`src/rtl/motoro_gate_guard.sv`:
```
// rtl/motoro_gate_guard.sv - per-phase half-bridge gate guard with dead time and shoot-through fault latch
// Every phase has its own OFF/HP_ON/LN_ON/DEAD machine. A request conflict overrides all phases at once.
module motoro_gate_guard #(
  parameter int PHASES = 3,
  parameter int DT_W   = 8,
  parameter int FC_W   = 8
) (
  input  logic              clk50mhzI,
  input  logic              resetI,
  input  logic              enI,
  input  logic [PHASES-1:0] hpReqI,
  input  logic [PHASES-1:0] lnReqI,
  input  logic [DT_W-1:0]   deadTimeI,
  input  logic              faultClrI,
  output logic [PHASES-1:0] hpO,
  output logic [PHASES-1:0] lnO,
  output logic              faultO,
  output logic [3:0]        faultCodeO,
  output logic [FC_W-1:0]   faultCntO,
  output logic              tp01o
);

  typedef enum logic [1:0] {OFF, HP_ON, LN_ON, DEAD} phase_state_t;

  localparam logic [DT_W-1:0] DT_ONE = {{(DT_W-1){1'b0}}, 1'b1};
  localparam logic [DT_W-1:0] DT_ZERO = '0;
  localparam logic [FC_W-1:0] FC_ONE = {{(FC_W-1){1'b0}}, 1'b1};
  localparam logic [FC_W-1:0] FC_MAX = '1;

  phase_state_t      state_q [PHASES];
  logic [DT_W-1:0]   cnt_q   [PHASES];

  logic [PHASES-1:0] hp_eff;
  logic [PHASES-1:0] ln_eff;
  logic [PHASES-1:0] conflict;
  logic [PHASES-1:0] dead_next;
  logic              any_conflict;
  logic [3:0]        conflict_code;

  // Conflicts are judged on raw requests so a held conflict also blocks fault clearing.
  assign conflict     = hpReqI & lnReqI & {PHASES{enI}};
  assign any_conflict = |conflict;
  assign hp_eff       = hpReqI & {PHASES{enI & ~faultO}};
  assign ln_eff       = lnReqI & {PHASES{enI & ~faultO}};

  always_comb begin
    conflict_code = 4'd0;
    for (int i = PHASES - 1; i >= 0; i--) begin
      if (conflict[i]) begin
        conflict_code = 4'(i + 1);
      end
    end
  end

  // Phases that will sit in DEAD after the coming edge, used for the registered test point.
  always_comb begin
    dead_next = '0;
    for (int i = 0; i < PHASES; i++) begin
      case (state_q[i])
        HP_ON:   dead_next[i] = ~hp_eff[i];
        LN_ON:   dead_next[i] = ~ln_eff[i];
        DEAD:    dead_next[i] = (cnt_q[i] != DT_ZERO);
        default: dead_next[i] = 1'b0;
      endcase
    end
  end

  always_ff @(posedge clk50mhzI or posedge resetI) begin
    if (resetI) begin
      for (int i = 0; i < PHASES; i++) begin
        state_q[i] <= OFF;
        cnt_q[i]   <= '0;
      end
      hpO        <= '0;
      lnO        <= '0;
      faultO     <= 1'b0;
      faultCodeO <= 4'd0;
      faultCntO  <= '0;
      tp01o      <= 1'b0;
    end else if (!faultO && any_conflict) begin
      // Fault entry drops every gate immediately; dead time is deliberately skipped.
      for (int i = 0; i < PHASES; i++) begin
        state_q[i] <= OFF;
        cnt_q[i]   <= '0;
      end
      hpO        <= '0;
      lnO        <= '0;
      tp01o      <= 1'b0;
      faultO     <= 1'b1;
      faultCodeO <= conflict_code;
      if (faultCntO != FC_MAX) begin
        faultCntO <= faultCntO + FC_ONE;
      end
    end else begin
      if (faultO && faultClrI && !any_conflict) begin
        faultO     <= 1'b0;
        faultCodeO <= 4'd0;
      end
      tp01o <= |dead_next;
      for (int i = 0; i < PHASES; i++) begin
        hpO[i] <= 1'b0;
        lnO[i] <= 1'b0;
        case (state_q[i])
          OFF: begin
            if (hp_eff[i]) begin
              state_q[i] <= HP_ON;
              hpO[i]     <= 1'b1;
            end else if (ln_eff[i]) begin
              state_q[i] <= LN_ON;
              lnO[i]     <= 1'b1;
            end
          end
          HP_ON: begin
            if (hp_eff[i]) begin
              hpO[i] <= 1'b1;
            end else begin
              state_q[i] <= DEAD;
              cnt_q[i]   <= deadTimeI;
            end
          end
          LN_ON: begin
            if (ln_eff[i]) begin
              lnO[i] <= 1'b1;
            end else begin
              state_q[i] <= DEAD;
              cnt_q[i]   <= deadTimeI;
            end
          end
          DEAD: begin
            if (cnt_q[i] != DT_ZERO) begin
              cnt_q[i] <= cnt_q[i] - DT_ONE;
            end else if (hp_eff[i]) begin
              state_q[i] <= HP_ON;
              hpO[i]     <= 1'b1;
            end else if (ln_eff[i]) begin
              state_q[i] <= LN_ON;
              lnO[i]     <= 1'b1;
            end else begin
              state_q[i] <= OFF;
            end
          end
          default: begin
            state_q[i] <= OFF;
          end
        endcase
      end
    end
  end

endmodule

```
`config.mk`:
```
export PLATFORM = ihp-sg13g2
export DESIGN_NAME = motoro_gate_guard
export DESIGN_NICKNAME = d
export VERILOG_FILES = /design/src/rtl/motoro_gate_guard.sv
export SDC_FILE = /design/constraint.sdc
export NUM_CORES = 1
export LEC_CHECK = 0
export BUFFER_PORTS_ARGS = -buffer_cell sg13g2_buf_1
export CAP_MARGIN = 20
export CORE_MARGIN = 22
export CORE_UTILIZATION = 54
export DETAILED_ROUTE_END_ITERATION = 10
export PLACE_DENSITY = 0.84
export SYNTH_ARGS = -nofsm -noshare
export SYNTH_HDL_FRONTEND = slang
export SYNTH_SLANG_ARGS = --single-unit
```
`constraint.sdc`:
```
create_clock -name clk50mhzI -period 2.7 [get_ports clk50mhzI]
set_clock_uncertainty 0.05 [all_clocks]
set_input_delay 0.675 -clock clk50mhzI [delete_from_list [all_inputs] [get_ports clk50mhzI]]
set_output_delay 0.675 -clock clk50mhzI [all_outputs]
set_load 0.02 [all_outputs]
```
# Yosys cells after proc, flatten, opt, wreduce, memory -nomap -nowiden
# Index checks and enable logic that the tools add are counted.
dict set report word_totals {
  word_cells 152
  ff_bits 50
}
dict set report op_classes {
  reduce_logical 27
  add_sub_neg 4
  n_eq_ne 25
  n_bitwise 12
  mux 72
}
# operator count
set ops {}
lappend ops {{$mux W8} 9}
lappend ops {{$pmux W8 S3} 3}
lappend ops {{$mux W2} 22}
lappend ops {{$ne A3 B3 Y1 const B} 12}
lappend ops {{$mux W24} 1}
lappend ops {{$pmux W2 S4} 3}
lappend ops {{$reduce_and A4 Y1} 6}
lappend ops {{$reduce_bool A8 Y1} 3}
lappend ops {{$sub A8 B1 Y8 const B} 3}
lappend ops {{$mux W1} 18}
lappend ops {{$pmux W1 S3} 6}
lappend ops {{$mux W4} 4}
lappend ops {{$and A3 B3 Y3} 4}
lappend ops {{$eq A2 B2 Y1 const B} 6}
lappend ops {{$ne A4 B4 Y1 const B} 3}
lappend ops {{$reduce_bool A4 Y1} 3}
lappend ops {{$add A8 B1 Y8 const B} 1}
lappend ops {{$ne A8 B8 Y1 const B} 1}
lappend ops {{$not A1 Y1} 7}
lappend ops {{$eq A2 B1 Y1 const B} 3}
lappend ops {{$logic_not A2 Y1} 3}
lappend ops {{$mux W3} 2}
lappend ops {{$mux W6} 1}
lappend ops {{$pmux W1 S2} 3}
lappend ops {{other kinds (7)} 13}

# Depth between registers and ports, before layout
# Gate-level depths: netlist of run 1.
dict set report logic_depth {
  ltp_word 8
  mapped_depth 8
  ltp_nobuf 5
}

# Worst setup path after synthesis of run 1
# OpenSTA, ideal clock, no wires.
dict set report synth_timing {
  path_kind {input-to-reg}
  from {input port enI}
  to {register faultCntO[2]}
  t_required_ps 2525
  path_stages 6
  t_arrival_ps 1417
  setup_slack_ps 1109
  n_path_buf 1
  cell_sequence {buf_8 -> nor2b_1 -> nand2b_1 -> a21oi_2 -> nand3_1 -> xnor2_1}
}
dict set report synth_between {
  elab_chain_len 4
}
# item line_no
set synth_rtl {}
lappend synth_rtl {{from (decl)} 10} ;# input logic enI,
lappend synth_rtl {{$and A3 B3 Y3} 41} ;# assign conflict = hpReqI & lnReqI & {PHASES{enI}};
lappend synth_rtl {{$reduce_or A3 Y1} 42} ;# assign any_conflict = |conflict;
lappend synth_rtl {{$logic_and A1 B1 Y1} 80} ;# end else if (!faultO && any_conflict) begin
lappend synth_rtl {{$reduce_and A2 Y1 (no line)} n/a}
lappend synth_rtl {{to (signal assigned)} 92} ;# faultCntO <= faultCntO + FC_ONE;
lappend synth_rtl {{to (decl)} 19} ;# output logic [FC_W-1:0] faultCntO,
# Every way passes these cells.
# A chain may end at the register's enable or synchronous reset.

# Worst setup path in the final report of run 1
dict set report layout_timing {
  from {input port enI}
  to {register cnt_q[16] (netlist name)}
}
dict set report layout_between {
  elab_chain_len 5
  elab_cells_between_ends 12
}
# item line_no
set layout_rtl {}
lappend layout_rtl {{$and A3 B3 Y3} 41}
lappend layout_rtl {{$reduce_or A3 Y1} 42}
lappend layout_rtl {{$logic_and A1 B1 Y1} 80}
lappend layout_rtl {{$ne A3 B3 Y1 (no line) or $reduce_bool A4 Y1 (tied branches)} n/a}
lappend layout_rtl {{$reduce_and A4 Y1 (no line)} n/a}
lappend layout_rtl {{to (signal, indexed assignment)} 118} ;# cnt_q[i] <= deadTimeI;
lappend layout_rtl {{to (signal, indexed assignment)} 126} ;# cnt_q[i] <= deadTimeI;
lappend layout_rtl {{to (signal, indexed assignment)} 131} ;# cnt_q[i] <= cnt_q[i] - DT_ONE;
lappend layout_rtl {{to (decl)} 31} ;# logic [DT_W-1:0] cnt_q [PHASES];
# Parallel ways exist; a longest one is shown, timed or not.

==> results.yml, run 1 <==
job:
  drv_cap: 0
floorplan:
  die_h_um: 143
  initial_utilization: 0.567
  core_area_mm2: 0.00930
  chipWidth_um: 143
  fp-row-count: 25
  taps: 0
  dieArea_mm2: 0.0204
  io-pin-count: 38
status:
  outcome: "finished, final reports clean"
final_layout:
  layout-drive-gt1-share: 0.0399
  areaGrowthSynthToFinish_pct: 6.71
  fin_nets: 421
  final_core_util: 0.605
  n_antenna_cell: 0
  filler_cell_count: 515
global_route:
  overflow: 0
  grt_pass1_wl_mm: 15.9
  grt_max_degree: 9
  grt.total_usage: 0.0686
  grt_pass1_vias: 2540
  grt_antenna_before_repair: 0
setup_path:
  end_kind: "flop"
  cp_max_fo: 8
  start_kind: "primary input"
  r2r.worst_path.cells: 5
  cp_data_required_time_ns: 2.75
  critPathBufInv: 4
  crit_path_frequent_cell: "buf_1"
  rr_endpoint: "cnt_q[4]$_DFFE_PP0P_"
  cp_top_family: "buffers and inverters"
  crit_path_cell_trace: "buf_1 -> buf_1 -> nand3_1 -> or2_2 -> nand2_1 -> buf_1 -> buf_1 -> a221oi_1"
  cp.arrival_ns: 1.90
  ff2ff_setup_slack_ns: 1.16
  critPathMaxStageDelay_ns: 0.22
  rr_startpoint: "cnt_q[5]$_DFFE_PP0P_"
  cp_slowest_cell: "or2_2"
  critPathKind: "in -> reg"
route:
  drc: 0
  drt_iter0_drc: 145
  via_count: 2621
  drt_wl_total_mm: 9.71
  wl_per_cell_um: 24.2
  viasPerCell: 6.54
  antenna_left: 0
  dr.pass1.iters: 4
clock_tree:
  path_clk_slew_ns: 0.05
  insertion_delay_ns: 0.23
  cts_setup_buffers: 0
  cts_tree: "done"
  cts_inserted_buffers: 9
  clock-sinks: 48
  cts.path.max_buffers: 2
  ctsResizeCount: 0
  htreeDepth: 3
  holdBufCountCts: 0
  cts-root-buf: "buf_4"
power:
  switching_power_mw: 0.936
  p_leak_nw: 252
  power_density_mw_per_mm2: 497
  p_int_mw: 1.86
  max-vdd-ir-drop_mv: 4.28
  clkPwrFrac: 0.099
  netSwitchingFraction: 0.334
  p_seq_frac: 0.527
  power_frac_comb: 0.375
synth:
  synth_warnings: 1
  netlist_instances: 354
  ys_seq_area_frac: 0.446
  syn_area_mm2: 0.00527
  synth_seq_cells: 48
  synth_common_cells: "48 x dfrbpq_1, 44 x a21oi_1, 42 x o21ai_1"
  synthFlopType: "dfrbpq_1"
  synthMostInstantiatedCell: "dfrbpq_1"
  synth.largest_area_cell: "dfrbpq_1"
  synthTopCellsByArea: "dfrbpq_1 45%, a21oi_1 7.6%, o21ai_1 7.2%"
  yosys.cell_types.count: 34
  avgSynthCellArea_um2: 14.9
  synth.top_cell.area_share: 0.446
timing:
  finalHoldViolations: 0
  worst_pin_slew_ns: 0.487
  setup_violations: 0
  setup_tns_ns: 0
  drv_fanout: 0
  drv_slew: 0
  period_share: 0.688
  fmax_mhz: 538
  finalCriticalPeriod_ns: 1.86
  rsz0062_at_grt: "no"
  relSlewSlack: 0.806
hold_path:
  hold_path.class: "reg -> reg"
  hold_end: "faultCntO[2]$_DFFE_PP0P_"
  hold_depth: 1
  min_from: "faultCntO[2]$_DFFE_PP0P_"
placed_design:
  portBuffers: 35
  dp_hpwl_mm: 7.64
  globalplace.congestion: 0.476
[worst reg2reg max path: stages (launching register included)]
cell and delay, ns:
dfrbpq_1 0.21, nor3_1 0.23, nand3_1 0.19, a221oi_1 0.46
a221oi_1 0.20, nor2_1 0.07
[power groups by stage]
stage | clock [mW] | sequential [mW] | combinational [mW]
after floorplan | 0 | 1.47 | 0.819
after global placement | 0 | 1.48 | 1.00
after detailed placement | 0 | 1.48 | 1.03
after CTS | 0.284 | 1.47 | 1.04
after global routing | 0.312 | 1.50 | 1.15
final | 0.276 | 1.47 | 1.05
[metrics by stage]
stage                     hold slack (ns)  power (mW)  setup slack, ns  instance area, um2  std cells
final                               0.250        2.80            0.843                5630        401
after CTS                           0.252        2.79            0.870                5630        401
after global placement              0.231        2.48            0.673                5500        392
after floorplan                     0.232        2.29            0.928                5280        355
after global routing                0.263        2.96            0.775                5630        401
after detailed placement            0.238        2.52            0.614                5500        392
[sequential cells by signal, indices dropped and copies added, names as in the netlist]
register and flops:
cnt_q 24, faultCntO 8, faultCodeO 2, faultO 1, hpO 3, lnO 3, state_q 6, tp01o 1
[cell families (layout without fill, tap and decap cells)]
| group | count (synthesis) | count (layout) | synth area share |
|---|---|---|---|
| simple gates | 147 | 147 | 0.249 |
| xor+xnor | 6 | 6 | 0.0165 |
| flops | 48 | 48 | 0.446 |
| mux | 10 | 10 | 0.0347 |
| compound gates | 107 | 107 | 0.200 |
| other cells | 1 | 2 | 0.00138 |
| buf+inv | 35 | 81 | 0.0519 |
[layout make-up]
type | instances | area (um2) | share of cell area
sequential | 48 | 2350 | 0.418
multi-input combinational | 270 | 2640 | 0.469
clock buffer | 9 | 131 | 0.0232
timing repair buffer | 53 | 386 | 0.0687
tie | 2 | 14.5 | 0.00258
inverter | 19 | 103 | 0.0184
[per-layer routing]
layer   vias up  wire, um  GRT usage
Metal5        -         7          0
Metal4        2       435          0
Metal3       77      3990     0.0982
Metal2     1166      5280      0.188
Metal1     1376         -          -
[worst max-delay path by stage]
stage | start | endpoint | slack, ns | depth (start not counted)
3_5_place_dp | enI | cnt_q[0]$_DFFE_PP0P_ | 0.61 | 8
2_1_floorplan | resetI | cnt_q[0]$_DFFE_PP0P_ | 0.93 | 1
6_report | enI | cnt_q[16]$_DFFE_PP0P_ | 0.84 | 8
4_1_cts | enI | cnt_q[16]$_DFFE_PP0P_ | 0.87 | 8
3_3_place_gp | enI | cnt_q[0]$_DFFE_PP0P_ | 0.67 | 8
5_1_grt | enI | cnt_q[16]$_DFFE_PP0P_ | 0.77 | 8
[layout by cell type (no fill, tap or decap), types with 9 or more instances in the layout]
master | netlist | final
nand2_1 | 29 | 29
inv_1 | 19 | 19
nand2b_1 | 9 | 9
dfrbpq_1 | 48 | 48
nor3_1 | 14 | 14
or2_1 | 9 | 9
and2_1 | 16 | 16
o21ai_1 | 42 | 42
buf_4 | 1 | 9
a21oi_1 | 44 | 44
nor2_1 | 28 | 28
mux2_1 | 9 | 9
buf_1 | 5 | 52
a221oi_1 | 9 | 9
nand3_1 | 13 | 13
(Power assumes the default switching activity.)
==> run 2, diff against run 1 <==
==> constraint.sdc (replaced) <==
create_clock -name clk50mhzI -period 1.82 [get_ports clk50mhzI]
set_clock_uncertainty 0.05 [all_clocks]
set_input_delay 0.455 -clock clk50mhzI [delete_from_list [all_inputs] [get_ports clk50mhzI]]
set_output_delay 0.455 -clock clk50mhzI [all_outputs]
set_load 0.02 [all_outputs]
==> run 2 against run 1 <==
Effect of this change:
- non-clock buffer count increased by 9
- via count is 3.3% higher
- wire length is 1.8% higher
- first-iteration DRC count is 2.8% lower
- cell count grew 2.2%
- sequential power rose by 49%
- clock power up 45%
- die area did not move
- worst hold slack got worse by 0.0090 ns
- critical path depth decreased by 2
- power increased by 49%
- setup slack got worse by 0.49 ns
==> results.yml, run 2 (same netlist as run 1, synthesis figures left out) <==
status:
  outcome: "finished, final reports clean"
setup_path:
  endpoint: "cnt_q[0]$_DFFE_PP0P_"
  cp_max_fo: 7
  rr_startpoint: "faultO$_DFFE_PP0P_"
  critPathKind: "reg -> reg"
  cp.arrival_ns: 1.51
  crit_start: "faultO$_DFFE_PP0P_"
  rr_endpoint: "cnt_q[0]$_DFFE_PP0P_"
  end_kind: "flop"
  start_kind: "flop"
  ff2ff_setup_slack_ns: 0.35
  r2r.worst_path.cells: 6
  cp_data_required_time_ns: 1.86
final_layout:
  fin_nets: 430
  postLayoutCellArea_mm2: 0.00570
  largest_reg_flops: 24
  final_common_cell: "buf_1"
  areaGrowthSynthToFinish_pct: 8.02
  top_register: "cnt_q"
  reg_top3: "cnt_q: 24 flops, faultCntO: 8 flops, state_q: 6 flops"
  n_antenna_cell: 0
  final_cell_mix: "59 x buf_1, 48 x dfrbpq_1, 44 x a21oi_1, 42 x o21ai_1, 29 x nand2_1"
  layout-drive-gt1-share: 0.0439
route:
  drt_wl_total_mm: 9.89
  drt_iter0_drc: 141
  wl_per_cell_um: 24.1
  drc: 0
  dr.pass1.iters: 4
  via_count: 2707
  viasPerCell: 6.60
  antenna_left: 0
global_route:
  grt.total_usage: 0.0688
  grt_pass1_wl_mm: 15.8
  grt_pass1_vias: 2603
  overflow: 0
  grt_antenna_before_repair: 0
  grt_max_degree: 9
timing:
  relSlewSlack: 0.841
  finalHoldViolations: 0
  drv_fanout: 0
  setup_tns_ns: 0
  drv_slew: 0
  rsz0062_at_grt: "no"
  setup_violations: 0
  fmax_mhz: 681
  finalCriticalPeriod_ns: 1.47
  worst_pin_slew_ns: 0.398
  period_share: 0.807
placed_design:
  dpl-instance-area_mm2: 0.00557
  portBuffers: 35
  dp_hpwl_mm: 7.76
  globalplace.congestion: 0.476
clock_tree:
  ctsResizeCount: 0
  cts_inserted_buffers: 9
  holdBufCountCts: 0
  cts-root-buf: "buf_4"
  path_clk_slew_ns: 0.04
  insertion_delay_ns: 0.23
  cts_setup_buffers: 0
  clock-sinks: 48
  htreeDepth: 3
  cts_tree: "done"
  cts.path.max_buffers: 2
floorplan:
  fp-row-count: 25
  taps: 0
  io-pin-count: 38
  dieArea_mm2: 0.0204
  die_h_um: 143
  chipWidth_um: 143
  initial_utilization: 0.567
  core_area_mm2: 0.00930
power:
  power_density_mw_per_mm2: 731
  max-vdd-ir-drop_mv: 6.71
  p_leak_nw: 250
hold_path:
  hold_depth: 1
  hold_path.class: "reg -> reg"
job:
  drv_cap: 0
==> run 2: cell types whose count changed in the layout (fill, tap and decap cells not counted), sizes merged <==
cell,delta
buf,+9
==> run 2: per-stage QoR <==
step / power, mW / std cells / util / hold slack (ns) / worst slack, ns
2_1_floorplan: 3.40 / 355 / - / 0.232 / 0.268
3_3_place_gp: 3.69 / 401 / 0.599 / 0.228 / 0.207
3_5_place_dp: 3.74 / 401 / 0.599 / 0.232 / 0.176
4_1_cts: 4.16 / 410 / 0.613 / 0.244 / 0.404
5_1_grt: 4.42 / 410 / 0.613 / 0.262 / 0.253
6_report: 4.16 / 410 / 0.613 / 0.241 / 0.352
==> run 2: cell type report <==
class                      instances  area [um2]
sequential                        48        2350
timing repair buffer              62         455
fill                             503        3600
clock buffer                       9         131
tie                                2        14.5
inverter                          19         103
multi-input combinational        270        2640
==> run 2: critical path, cell delays in order (launching register included) <==
cell and delay, ns:
dfrbpq_1 0.22, buf_1 0.13, nand3b_1 0.20, a22oi_1 0.25, o21ai_1 0.28, o21ai_1 0.10, a221oi_1 0.10
==> run 2: how the worst min path moves through the flow <==
stage,endpoint,startpoint,slack (ns)
3_3_place_gp,faultCntO[2]$_DFFE_PP0P_,faultCntO[2]$_DFFE_PP0P_,0.23
5_1_grt,faultCntO[4]$_DFFE_PP0P_,faultCntO[4]$_DFFE_PP0P_,0.26
2_1_floorplan,cnt_q[21]$_DFFE_PP0P_,cnt_q[21]$_DFFE_PP0P_,0.23
3_5_place_dp,faultCntO[4]$_DFFE_PP0P_,faultCntO[4]$_DFFE_PP0P_,0.23
4_1_cts,faultCntO[4]$_DFFE_PP0P_,faultCntO[4]$_DFFE_PP0P_,0.24
6_report,faultCntO[4]$_DFFE_PP0P_,faultCntO[4]$_DFFE_PP0P_,0.24
==> run 2: metal layers <==
layer   wire length, um  part of all wire  track usage
Metal3             4110              0.42        0.100
Metal5               62            0.0063     0.000716
Metal4              361             0.037            0
Metal2             5350              0.54        0.185
==> run 2: report_power, final <==
group,internal [mW],total [mW],switching (mW)
registers,1.96,2.19,0.222
clock network,0.182,0.399,0.217
logic,0.628,1.58,0.950
